`src/rtl/cpu_ctrl_pkg.sv`:
```
// Shared types and constants for the CPU control FSM and its instruction decoder.
// Optional build macro ILLEGAL_OP_TRAP_EN adds the S_HALT trap state.
package cpu_ctrl_pkg;

  localparam logic [2:0] OPC_MOV = 3'b110;
  localparam logic [2:0] OPC_ALU = 3'b101;

  localparam logic [1:0] OP_MOV_IMM = 2'b10;
  localparam logic [1:0] OP_MOV_REG = 2'b00;
  localparam logic [1:0] OP_ADD     = 2'b00;
  localparam logic [1:0] OP_CMP     = 2'b01;
  localparam logic [1:0] OP_AND     = 2'b10;
  localparam logic [1:0] OP_MVN     = 2'b11;

  localparam logic [1:0] ALU_ADD = 2'b00;
  localparam logic [1:0] ALU_CMP = 2'b01;
  localparam logic [1:0] ALU_AND = 2'b10;
  localparam logic [1:0] ALU_MVN = 2'b11;

  localparam int OPC_LSB = 13;
  localparam int OP_LSB  = 11;
  localparam int RN_LSB  = 8;
  localparam int RD_LSB  = 5;
  localparam int SH_LSB  = 3;
  localparam int RM_LSB  = 0;

  typedef enum logic [2:0] {
    S_WAIT,
    S_DECODE,
    S_WRITE_IMM,
    S_GET_A,
    S_GET_B,
    S_ALU,
    S_WRITE_REG
`ifdef ILLEGAL_OP_TRAP_EN
    , S_HALT
`endif
  } state_t;

  // ADD and AND share a path: both read Rn and Rm, then write Rd.
  typedef enum logic [2:0] {
    CLS_MOV_IMM,
    CLS_MOV_REG,
    CLS_ALU_AB,
    CLS_CMP,
    CLS_MVN,
    CLS_UNDEF
  } instr_cls_t;

endpackage

```
`src/rtl/cpu_fsm_controller_instr_decoder.sv`:
```
// Combinational split of the instruction register into operand fields, ALU op and instruction class.
module instr_decoder
  import cpu_ctrl_pkg::*;
#(
  parameter int WORD_W = 16,
  parameter int REG_AW = 3
) (
  input  logic [15:0]       i_ir,
  output logic [REG_AW-1:0] o_rn,
  output logic [REG_AW-1:0] o_rd,
  output logic [REG_AW-1:0] o_rm,
  output logic [1:0]        o_sh,
  output logic [1:0]        o_alu_op,
  output logic [WORD_W-1:0] o_sximm8,
  output instr_cls_t        o_cls
);

  logic [2:0] w_opc;
  logic [1:0] w_op;

  assign w_opc    = i_ir[OPC_LSB +: 3];
  assign w_op     = i_ir[OP_LSB +: 2];
  assign o_rn     = i_ir[RN_LSB +: REG_AW];
  assign o_rd     = i_ir[RD_LSB +: REG_AW];
  assign o_rm     = i_ir[RM_LSB +: REG_AW];
  assign o_sh     = i_ir[SH_LSB +: 2];
  assign o_sximm8 = {{(WORD_W-8){i_ir[7]}}, i_ir[7:0]};

  always_comb begin
    o_cls    = CLS_UNDEF;
    o_alu_op = ALU_ADD;
    if (w_opc == OPC_MOV) begin
      if (w_op == OP_MOV_IMM)      o_cls = CLS_MOV_IMM;
      else if (w_op == OP_MOV_REG) o_cls = CLS_MOV_REG;
    end else if (w_opc == OPC_ALU) begin
      // ALU op field maps straight onto the ALU select for this opcode.
      o_alu_op = w_op;
      case (w_op)
        OP_CMP:  o_cls = CLS_CMP;
        OP_MVN:  o_cls = CLS_MVN;
        default: o_cls = CLS_ALU_AB;
      endcase
    end
  end

endmodule

```
`src/rtl/vDFFE.sv`:
```
// Load-enabled register with asynchronous active-low clear.
module vDFFE #(
  parameter int N = 1
) (
  input  logic         i_clk,
  input  logic         i_rst_n,
  input  logic         i_en,
  input  logic [N-1:0] i_d,
  output logic [N-1:0] o_q
);

  always_ff @(posedge i_clk or negedge i_rst_n) begin
    if (!i_rst_n)  o_q <= '0;
    else if (i_en) o_q <= i_d;
  end

endmodule

```
`src/rtl/cpu_fsm_controller.sv`:
```
// Moore FSM sequencing the 16-bit datapath controls from the instruction register.
// ILLEGAL_OP_TRAP_EN: undefined instructions halt with `illegal` raised instead of acting as NOPs.
module cpu_fsm_controller
  import cpu_ctrl_pkg::*;
#(
  parameter int WORD_W = 16,
  parameter int REG_AW = 3
) (
  input  logic              clk,
  input  logic              reset_n,
  input  logic              s,
  input  logic              load,
  input  logic [WORD_W-1:0] in,
  output logic              w,
  output logic [WORD_W-1:0] datapath_in,
  output logic              vsel,
  output logic [REG_AW-1:0] writenum,
  output logic              write,
  output logic [REG_AW-1:0] readnum,
  output logic              loada,
  output logic              loadb,
  output logic [1:0]        shift,
  output logic              asel,
  output logic              bsel,
  output logic [1:0]        ALUop,
  output logic              loadc,
  output logic              loads
`ifdef ILLEGAL_OP_TRAP_EN
  , output logic            illegal
`endif
);

  state_t            r_state;
  state_t            w_next;
  logic [WORD_W-1:0] r_ir;
  logic              w_ir_en;
  logic [REG_AW-1:0] w_rn, w_rd, w_rm;
  logic [1:0]        w_sh, w_alu_op;
  instr_cls_t        w_cls;

  // IR only captures while idle, so a busy instruction cannot be overwritten.
  assign w_ir_en = load && (r_state == S_WAIT);

  vDFFE #(.N(WORD_W)) u_ir (
    .i_clk   (clk),
    .i_rst_n (reset_n),
    .i_en    (w_ir_en),
    .i_d     (in),
    .o_q     (r_ir)
  );

  instr_decoder #(.WORD_W(WORD_W), .REG_AW(REG_AW)) u_dec (
    .i_ir     (r_ir[15:0]),
    .o_rn     (w_rn),
    .o_rd     (w_rd),
    .o_rm     (w_rm),
    .o_sh     (w_sh),
    .o_alu_op (w_alu_op),
    .o_sximm8 (datapath_in),
    .o_cls    (w_cls)
  );

  assign shift = w_sh;

  always_ff @(posedge clk or negedge reset_n) begin
    if (!reset_n) r_state <= S_WAIT;
    else          r_state <= w_next;
  end

  always_comb begin
    w_next   = r_state;
    w        = 1'b0;
    vsel     = 1'b0;
    write    = 1'b0;
    writenum = '0;
    readnum  = '0;
    loada    = 1'b0;
    loadb    = 1'b0;
    loadc    = 1'b0;
    loads    = 1'b0;
    asel     = 1'b0;
    bsel     = 1'b0;
    ALUop    = ALU_ADD;
`ifdef ILLEGAL_OP_TRAP_EN
    illegal  = 1'b0;
`endif
    case (r_state)
      S_WAIT: begin
        w = 1'b1;
        if (s) w_next = S_DECODE;
      end
      S_DECODE: begin
        case (w_cls)
          CLS_MOV_IMM:          w_next = S_WRITE_IMM;
          CLS_MOV_REG, CLS_MVN: w_next = S_GET_B;
          CLS_ALU_AB, CLS_CMP:  w_next = S_GET_A;
`ifdef ILLEGAL_OP_TRAP_EN
          default:              w_next = S_HALT;
`else
          default:              w_next = S_WAIT;
`endif
        endcase
      end
      S_WRITE_IMM: begin
        vsel     = 1'b1;
        write    = 1'b1;
        writenum = w_rn;
        w_next   = S_WAIT;
      end
      S_GET_A: begin
        readnum = w_rn;
        loada   = 1'b1;
        w_next  = S_GET_B;
      end
      S_GET_B: begin
        readnum = w_rm;
        loadb   = 1'b1;
        w_next  = S_ALU;
      end
      S_ALU: begin
        ALUop = w_alu_op;
        asel  = (w_cls == CLS_MOV_REG) || (w_cls == CLS_MVN);
        if (w_cls == CLS_CMP) begin
          loads  = 1'b1;
          w_next = S_WAIT;
        end else begin
          loadc  = 1'b1;
          w_next = S_WRITE_REG;
        end
      end
      S_WRITE_REG: begin
        write    = 1'b1;
        writenum = w_rd;
        w_next   = S_WAIT;
      end
`ifdef ILLEGAL_OP_TRAP_EN
      S_HALT: illegal = 1'b1;
`endif
      default: w_next = S_WAIT;
    endcase
  end

endmodule
```
`config.mk`:
```
export PLATFORM = asap7
export DESIGN_NAME = cpu_fsm_controller
export DESIGN_NICKNAME = d
export VERILOG_FILES = /design/src/rtl/cpu_ctrl_pkg.sv /design/src/rtl/cpu_fsm_controller_instr_decoder.sv /design/src/rtl/vDFFE.sv /design/src/rtl/cpu_fsm_controller.sv
export SDC_FILE = /design/constraint.sdc
export NUM_CORES = 1
export LEC_CHECK = 0
export BUFFER_PORTS_ARGS = -buffer_cell BUFx2_ASAP7_75t_R
export CORE_UTILIZATION = 45
export CORNER = BC
export DETAILED_ROUTE_END_ITERATION = 16
export GPL_ROUTABILITY_DRIVEN = 0
export PLACE_DENSITY = 0.74
export SYNTH_ARGS = -nofsm -noshare
export SYNTH_HDL_FRONTEND = slang
export SYNTH_HIERARCHICAL = 1
export SYNTH_MINIMUM_KEEP_SIZE = 0
export SYNTH_SLANG_ARGS = --single-unit
```
`constraint.sdc`:
```
# times in ps, capacitances in fF
create_clock -name clk -period 540 [get_ports clk]
set_input_delay 81 -clock clk [delete_from_list [all_inputs] [get_ports clk]]
set_output_delay 81 -clock clk [all_outputs]
set_load 2 [all_outputs]
```
[After elaboration in Yosys (flattened, before gate mapping)]
Index checks and enable logic that the tools add are counted.
Word-level totals
  flip-flop bits (word level): 19
  output and inout bits: 35
Cells by class
  multiplexer cells: 24
  reductions and logical operators: 8
  equality and inequality tests: 16
Operator list (count)
  $eq 3x3->1 const B: 6
  $mux 3: 6
  $pmux 3 s2: 3
  $pmux 3 s5: 1
  $eq 3x2->1 const B: 4
  $mux 1: 10
  $pmux 3 s3: 1
  $eq 3x1->1 const B: 2
  $logic_not 3->1: 2
  $mux 2: 3
  $reduce_or 2->1: 3
  $eq 2x2->1 const B: 2
  $eq 2x1->1 const B: 1
  $logic_not 2->1: 1
  $ne 2x2->1 const B: 1
  $logic_and 1x1->1: 1
  $logic_or 1x1->1: 1

[Depth between registers and ports, before layout]
Gate-level depths: netlist (run 1).
  depth in word-level cells: 8
  gate-level depth with buffers: 7
  mapped depth without buffers: 7

[By module]
The synthesis (run 1) kept the hierarchy.
By module, submodules not included
  vDFFE: times used 1, seq. area each 6.065 µm², cells an instance 68, area an instance 10.133 µm²
  cpu_fsm_controller: times used 1, seq. area each 1.137 µm², cells an instance 51, area an instance 5.788 µm²
  instr_decoder: times used 1, seq. area each 0.000 µm², cells an instance 41, area an instance 3.193 µm²

[Worst setup path before layout (run 1)]
Ideal clock, no wire load.
  kind: register -> output
  start: register u_ir.o_q[14]
  end: output port loadc
  buffers on the path: 0
  stages on the path, launching flop included: 8
  required time: 459.0 ps
  slack: 301.7 ps
  arrival: 157.3 ps
  cells stage by stage: DFFASRHQNx1 > INVx1 > INVx2 > OA211x2 > OAI21x1 > INVx1 > OR3x1 > AND2x2
Between the ends
  word-level cells in the longest chain between the ends: 6
Ends and longest elaborated chain
  start: declaration: RTL line vDFFE.sv:9  | output logic [N-1:0] o_q
  start signal: assignment: RTL line vDFFE.sv:14  | else if (i_en) o_q <= i_d;
  $eq 3x3->1: RTL line cpu_fsm_controller_instr_decoder.sv:35  | end else if (w_opc == OPC_ALU) begin
  $mux 3: RTL line cpu_fsm_controller_instr_decoder.sv:35
  $mux 3 *: RTL line cpu_fsm_controller_instr_decoder.sv:32  | if (w_opc == OPC_MOV) begin
  named net w_cls[0]: RTL line cpu_fsm_controller.sv:39  | instr_cls_t w_cls;
  $eq 3x2->1 *: RTL line cpu_fsm_controller.sv:123  | if (w_cls == CLS_CMP) begin
  $mux 1 *: RTL line cpu_fsm_controller.sv:123
  $mux 1 *: RTL line cpu_fsm_controller.sv:87  | case (r_state)
  end: declaration: RTL line cpu_fsm_controller.sv:26  | output logic loadc,
The timed path passes the listed nets; every way through them passes the cells marked *.

[Worst setup path in the final report (run 1)]
Ends and elaborated chain as after synthesis.

==> impl_metrics.csv, run 1 <==
group,metric,value,unit
timing,fmax,3370,MHz
timing,relSlewSlack,64.1,%
power,p_int,0.212,mW
yosys,syn-instance-count,160,
clocking,hold_buffers,0,
detailed_routing,routed_wl,343,µm
worst_setup_path,critPathMaxFanout,4,
clocking,clk_pin_slew,24,ps
detailed_routing,ant_nets,0,
clocking,postCtsSetupBuffers,0,
cells_and_area,area_growth,19.2,%
power,p_per_area,16200,nW/µm²
die,die_h,8.52,µm
timing,drv_slew,0,
cells_and_area,drive_gt1_share,49.5,%
clocking,cts_buffer_depth,2,
die,core-area,40.2,µm²
worst_setup_path,criticalPathCategory,"reg2out",
cells_and_area,final_area,22.8,µm²
die,initial_core_util,47.5,%
timing,final-setup-viol-count,0,
worst_setup_path,arrival,215,ps
detailed_routing,m3_length,146,µm
global_routing,grt_max_degree,33,
yosys,yosysTopAreaCell,"DFFASRHQNx1",
timing,clock_skew,2.52,ps
power,power_frac_comb,61.0,%
cells_and_area,fillCellCount,256,
worst_setup_path,cp_slowest_cell,"DFFASRHQNx1",
cells_and_area,multi_input_area,7.99,µm²
yosys,syn_area_per_cell,0.119,µm²
timing,setup_tns,0,ps
power,p_seq_share,31.9,%
yosys,yosysTopAreaCellShare,37.7,%
global_routing,grt_pass1_wl,550,µm
detailed_routing,m2_length,130,µm
die,die_w,8.52,µm
global_routing,overflow,0,
power,p_switching,0.157,mW
die,io_pins,55,
detailed_routing,detail_route.vias_per_cell,5.49,
power,leakage,11.2,nW
detailed_routing,drt-wirelength-per-cell,1.38,µm
detailed_routing,vias,1362,
yosys,ys_types,27,
power,ir_drop,3.74,mV
worst_hold_path,hold_path.class,"in2async",
place,placed_area,22.5,µm²
worst_setup_path,slowest_delay,48,ps
die,dieArea,72.5,µm²
run,maxCapViolCount,0,
die,rows,23,
timing,worst_slew_pin_slew,115,ps
timing,fin_crit_sh,54.9,%
detailed_routing,drt-initial-drc-count,24,
global_routing,track_usage,6.09,%
yosys,synth_seq_cells,19,
detailed_routing,drc,0,
cells_and_area,insertedDiodeCount,0,
yosys,syn_area,19.1,µm²
power,p_sw_share,42.6,%
cells_and_area,layout.nets,223,
yosys,synth_warnings,34,
outcome,status,"completed",
cells_and_area,seq_area,7.20,µm²
clocking,cts_tree,"built",
worst_setup_path,cp_common_cell,"INVx1",
worst_setup_path,cp-end-kind,"output pin",
worst_setup_path,path_cells,"INVx1 -> INVx2 -> OA211x2 -> OAI21x1 -> INVx1 -> OR3x1 -> AND2x2 -> BUFx2",
clocking,clock_sinks,19,
global_routing,grt_pass1_vias,1290,
worst_setup_path,critPathRequiredTime,459,ps
timing,hold_viol,0,
clocking,clock-root-buffer,"BUFx2",
timing,rsz0062_at_grt,"false",
place,portBuffers,53,
detailed_routing,routed-wl-m4,40,µm
clocking,clk_latency,33,ps
timing,fin_crit,296,ps
yosys,seq_area_frac_synth,37.7,%
power,pwr-share-clk,7.1,%
place,hpwl,276,µm
worst_setup_path,cp-start-kind,"flop",
detailed_routing,drt_pass1_iterations,2,
clocking,cts_made_buffers,3,
clocking,htreeDepth,1,
yosys,synth.area.top_cells,"DFFASRHQNx1 (38%), BUFx2 (11%), NOR2x1 (7.3%)",
clocking,cts-resized-gates,0,
==> kinds of logic (layout without fill, tap and decap cells) <==
| family | after synthesis | count (layout) | share of synthesized area [%] |
|---|---|---|---|
| buffers and inverters | 57 | 82 | 19.8 |
| AND/OR/NAND/NOR | 49 | 49 | 24.6 |
| AO/OA/AOI/OAI | 32 | 32 | 17.2 |
| flip-flops | 19 | 19 | 37.7 |
| other | 3 | 20 | 0.686 |
==> Yosys cell counts (all sizes together) <==
cell type	number
BUF	32
INV	25
AO21	20
DFFASRHQN	19
AND2	16
NOR2	16
AND3	9
AO32	4
AND4	3
OA21	3
OA211	2
OAI21	2
OR4	2
TIEHI	2
AOI21	1
NAND2	1
OR2	1
OR3	1
TIELO	1
==> stage by stage <==
stage	util, %	setup WS [ps]	power, mW	instances	hold WS (ps)
after floorplan	-	302	0.335	177	50.7
after global placement	55.9	286	0.345	244	52.9
after detailed placement	55.9	284	0.347	244	52.9
after CTS	56.6	243	0.373	248	52.1
after global routing	56.6	234	0.385	248	52.0
final	56.6	244	0.370	248	52.1
==> final timing paths <==
path | cells after the start | slack [ps] | from | endpoint
hold / removal | 1 | 52 | reset_n | u_ir/o_q[4]
setup reg to reg | 4 | 325 | r_state[2] | u_ir/o_q[6]
hold reg to reg | 2 | 54 | u_ir/o_q[11] | u_ir/o_q[11]
setup / recovery | 8 | 244 | u_ir/o_q[14] | loadc
max in group asynchronous | 1 | 474 | reset_n | u_ir/o_q[15]
min in group clk | 2 | 54 | u_ir/o_q[11] | u_ir/o_q[11]
==> cell usage in the layout, fill, tap and decap left out, types with 3 or more instances in the layout <==
cell type,n
AND2x2,15
AND3x1,7
AND4x2,3
AO21x1,10
AO21x2,10
AO32x2,3
BUFx2,57
DFFASRHQNx1,19
INVx1,22
NOR2x1,16
OA21x2,3
TIEHIx1,19
==> area by class of cell <==
class	instances	area share, %
multi-input cells	81	35.1
well taps	46	5.89
clock buffers	4	1.28
repair buffers	53	17.0
inverters	25	5.37
flip-flops and latches	19	31.6
tie cells	20	3.84
==> sequential cells by signal (all words and copies together) (netlist names) <==
name,flops
u_ir/o_q,16
r_state,3
==> per-layer routing <==
metal  up-vias  track usage [%]  share of wire, %
M6           0                0                 0
M2         713             12.9                38
M7           -                0                 0
M3          79             10.8                43
M4          25             3.04                12
M1         545                -                 -
M5           0             3.44               7.3
==> critical path, delay by kind of cell (launching register included) <==
kind / cells / cell delay (ps)
buf+inv: 4 / 54
flops: 1 / 48
compound gates: 2 / 43
simple gates: 2 / 36
==> power by group through the flow <==
stage / Sequential, mW / Clock [mW] / Combinational (mW)
2_1_floorplan: 0.112 / 0 / 0.223
3_3_place_gp: 0.120 / 0 / 0.226
3_5_place_dp: 0.120 / 0 / 0.227
4_1_cts: 0.118 / 0.0271 / 0.227
5_1_grt: 0.120 / 0.0282 / 0.237
6_report: 0.118 / 0.0261 / 0.226
(Power assumes the default switching activity.)
==> inputs of run 2 (changes only) <==
Clock period 540 ps to 300 ps, I/O delays scaled along.
==> impl_metrics.csv, run 2 (synthesized netlist as in run 1, its figures left out) <==
group,metric,value,unit
detailed_routing,drt_pass1_iterations,2,
worst_setup_path,critPathMaxFanout,4,
clocking,htreeDepth,1,
worst_setup_path,cp-end-kind,"output pin",
timing,drv_slew,0,
place,dp_slack,80.3,ps
die,core-area,40.2,µm²
clocking,cts_made_buffers,3,
timing,fin_crit,261,ps
die,rows,23,
place,dp.cells,244,
cells_and_area,layout_commonest_cell,"BUFx2",
place,portBuffers,53,
global_routing,track_usage,5.88,%
power,power_frac_comb,61.0,%
clocking,clock-root-buffer,"BUFx2",
clocking,cts_buffer_depth,2,
cells_and_area,largestRegisters,"u_ir/o_q (16), r_state (3)",
place,hpwl,269,µm
die,io_pins,55,
power,p_switching,0.283,mW
power,p_int,0.382,mW
worst_setup_path,arrival,216,ps
cells_and_area,fillCellCount,241,
die,initial_core_util,47.5,%
run,maxCapViolCount,0,
cells_and_area,multi_input_area,7.99,µm²
detailed_routing,m2_length,127,µm
timing,worst_slew_pin_slew,109,ps
place,placed_area,22.5,µm²
outcome,status,"completed",
die,die_h,8.52,µm
clocking,postCtsSetupBuffers,0,
cells_and_area,area_growth,19.2,%
detailed_routing,vias,1329,
cells_and_area,layout.nets,223,
power,p_sw_share,42.5,%
power,p_per_area,29200,nW/µm²
global_routing,grt_pass1_vias,1287,
worst_setup_path,criticalPathCategory,"reg2out",
worst_setup_path,critPathRequiredTime,255,ps
detailed_routing,routed_wl,335,µm
cells_and_area,largest_reg_flops,16,
power,p_seq_share,31.9,%
worst_setup_path,cp-start-kind,"flop",
global_routing,overflow,0,
cells_and_area,seq_area,7.20,µm²
clocking,hold_buffers,0,
timing,hold_viol,0,
global_routing,grt_max_degree,33,
timing,rsz0062_at_grt,"false",
detailed_routing,detail_route.vias_per_cell,5.36,
cells_and_area,top_register,"u_ir/o_q",
clocking,clock_sinks,19,
detailed_routing,ant_nets,0,
detailed_routing,drc,0,
clocking,clk_latency,33,ps
die,die_w,8.52,µm
worst_setup_path,r2r-start,"r_state[2]",
timing,relSlewSlack,66.0,%
cells_and_area,final_cells,248,
global_routing,grt_pass1_wl,535,µm
worst_hold_path,hold_path.class,"in2async",
timing,final-setup-viol-count,0,
cells_and_area,final_area,22.8,µm²
cells_and_area,drive_gt1_share,49.5,%
detailed_routing,routed-wl-m4,39,µm
power,leakage,11.2,nW
clocking,clk_pin_slew,24,ps
power,pwr-share-clk,7.1,%
cells_and_area,insertedDiodeCount,0,
clocking,cts_tree,"built",
die,dieArea,72.5,µm²
clocking,cts-resized-gates,0,
power,ir_drop,6.59,mV
timing,fin_crit_sh,86.8,%
timing,final.setup.worst_slack,39.5,ps
timing,setup_tns,0,ps
detailed_routing,drt-initial-drc-count,22,
detailed_routing,m3_length,145,µm
detailed_routing,drt-wirelength-per-cell,1.35,µm
timing,fmax,3840,MHz
worst_setup_path,critPathLaunch,"u_ir/o_q[14]",
timing,clock_skew,2.50,ps
cells_and_area,mostFrequentLayoutCells,"BUFx2 (57), INVx1 (22), DFFASRHQNx1 (19), TIEHIx1 (19), NOR2x1 (16)",
==> run 2: worst max-delay path: stages (launching register included) <==
cell and delay (ps):
DFFASRHQNx1 48, INVx1 16, INVx2 8, OA211x2 28, OAI21x1 15, INVx1 15, OR3x1 22, AND2x2 15
BUFx2 14
==> run 2: area by class of cell <==
| cell class | count | area share (%) |
|---|---|---|
| multi-input cells | 81 | 35.1 |
| flip-flops and latches | 19 | 31.6 |
| repair buffers | 53 | 17.0 |
| well taps | 46 | 5.89 |
| inverters | 25 | 5.37 |
| tie cells | 20 | 3.84 |
| clock buffers | 4 | 1.28 |
==> run 2: final timing paths <==
check	slack, ps	to	depth (start not counted)
max	39	loadc	8
min	16	u_ir/o_q[7]	1
max reg2reg	87	u_ir/o_q[6]	4
min reg2reg	54	u_ir/o_q[10]	2
max in group asynchronous	270	u_ir/o_q[0]	1
min in group clk	20	u_ir/o_q[11]	2
==> run 2: per-layer routing <==
| metal | track usage [%] | share of wire [%] | vias to the layer above |
|---|---|---|---|
| M1 | - | - | 545 |
| M2 | 12.4 | 38 | 680 |
| M3 | 10.8 | 43 | 74 |
| M4 | 2.98 | 12 | 30 |
| M5 | 2.81 | 6.9 | 0 |
| M6 | 0 | 0 | 0 |
| M7 | 0 | 0 | - |
==> run 2: stage by stage <==
stage	utilization [%]	hold slack, ps	power (mW)
after floorplan	-	28.1	0.603
after global placement	55.9	52.9	0.622
after detailed placement	55.9	52.8	0.624
after CTS	56.6	16.3	0.670
after global routing	56.6	16.0	0.692
final	56.6	15.6	0.665
==> run 2: power by group through the flow <==
| stage | Combinational [mW] | Clock, mW | Sequential, mW |
|---|---|---|---|
| floorplan | 0.402 | 0 | 0.202 |
| global placement | 0.407 | 0 | 0.215 |
| detailed placement | 0.408 | 0 | 0.216 |
| CTS | 0.409 | 0.0484 | 0.213 |
| global route | 0.426 | 0.0504 | 0.215 |
| finish | 0.406 | 0.0475 | 0.212 |
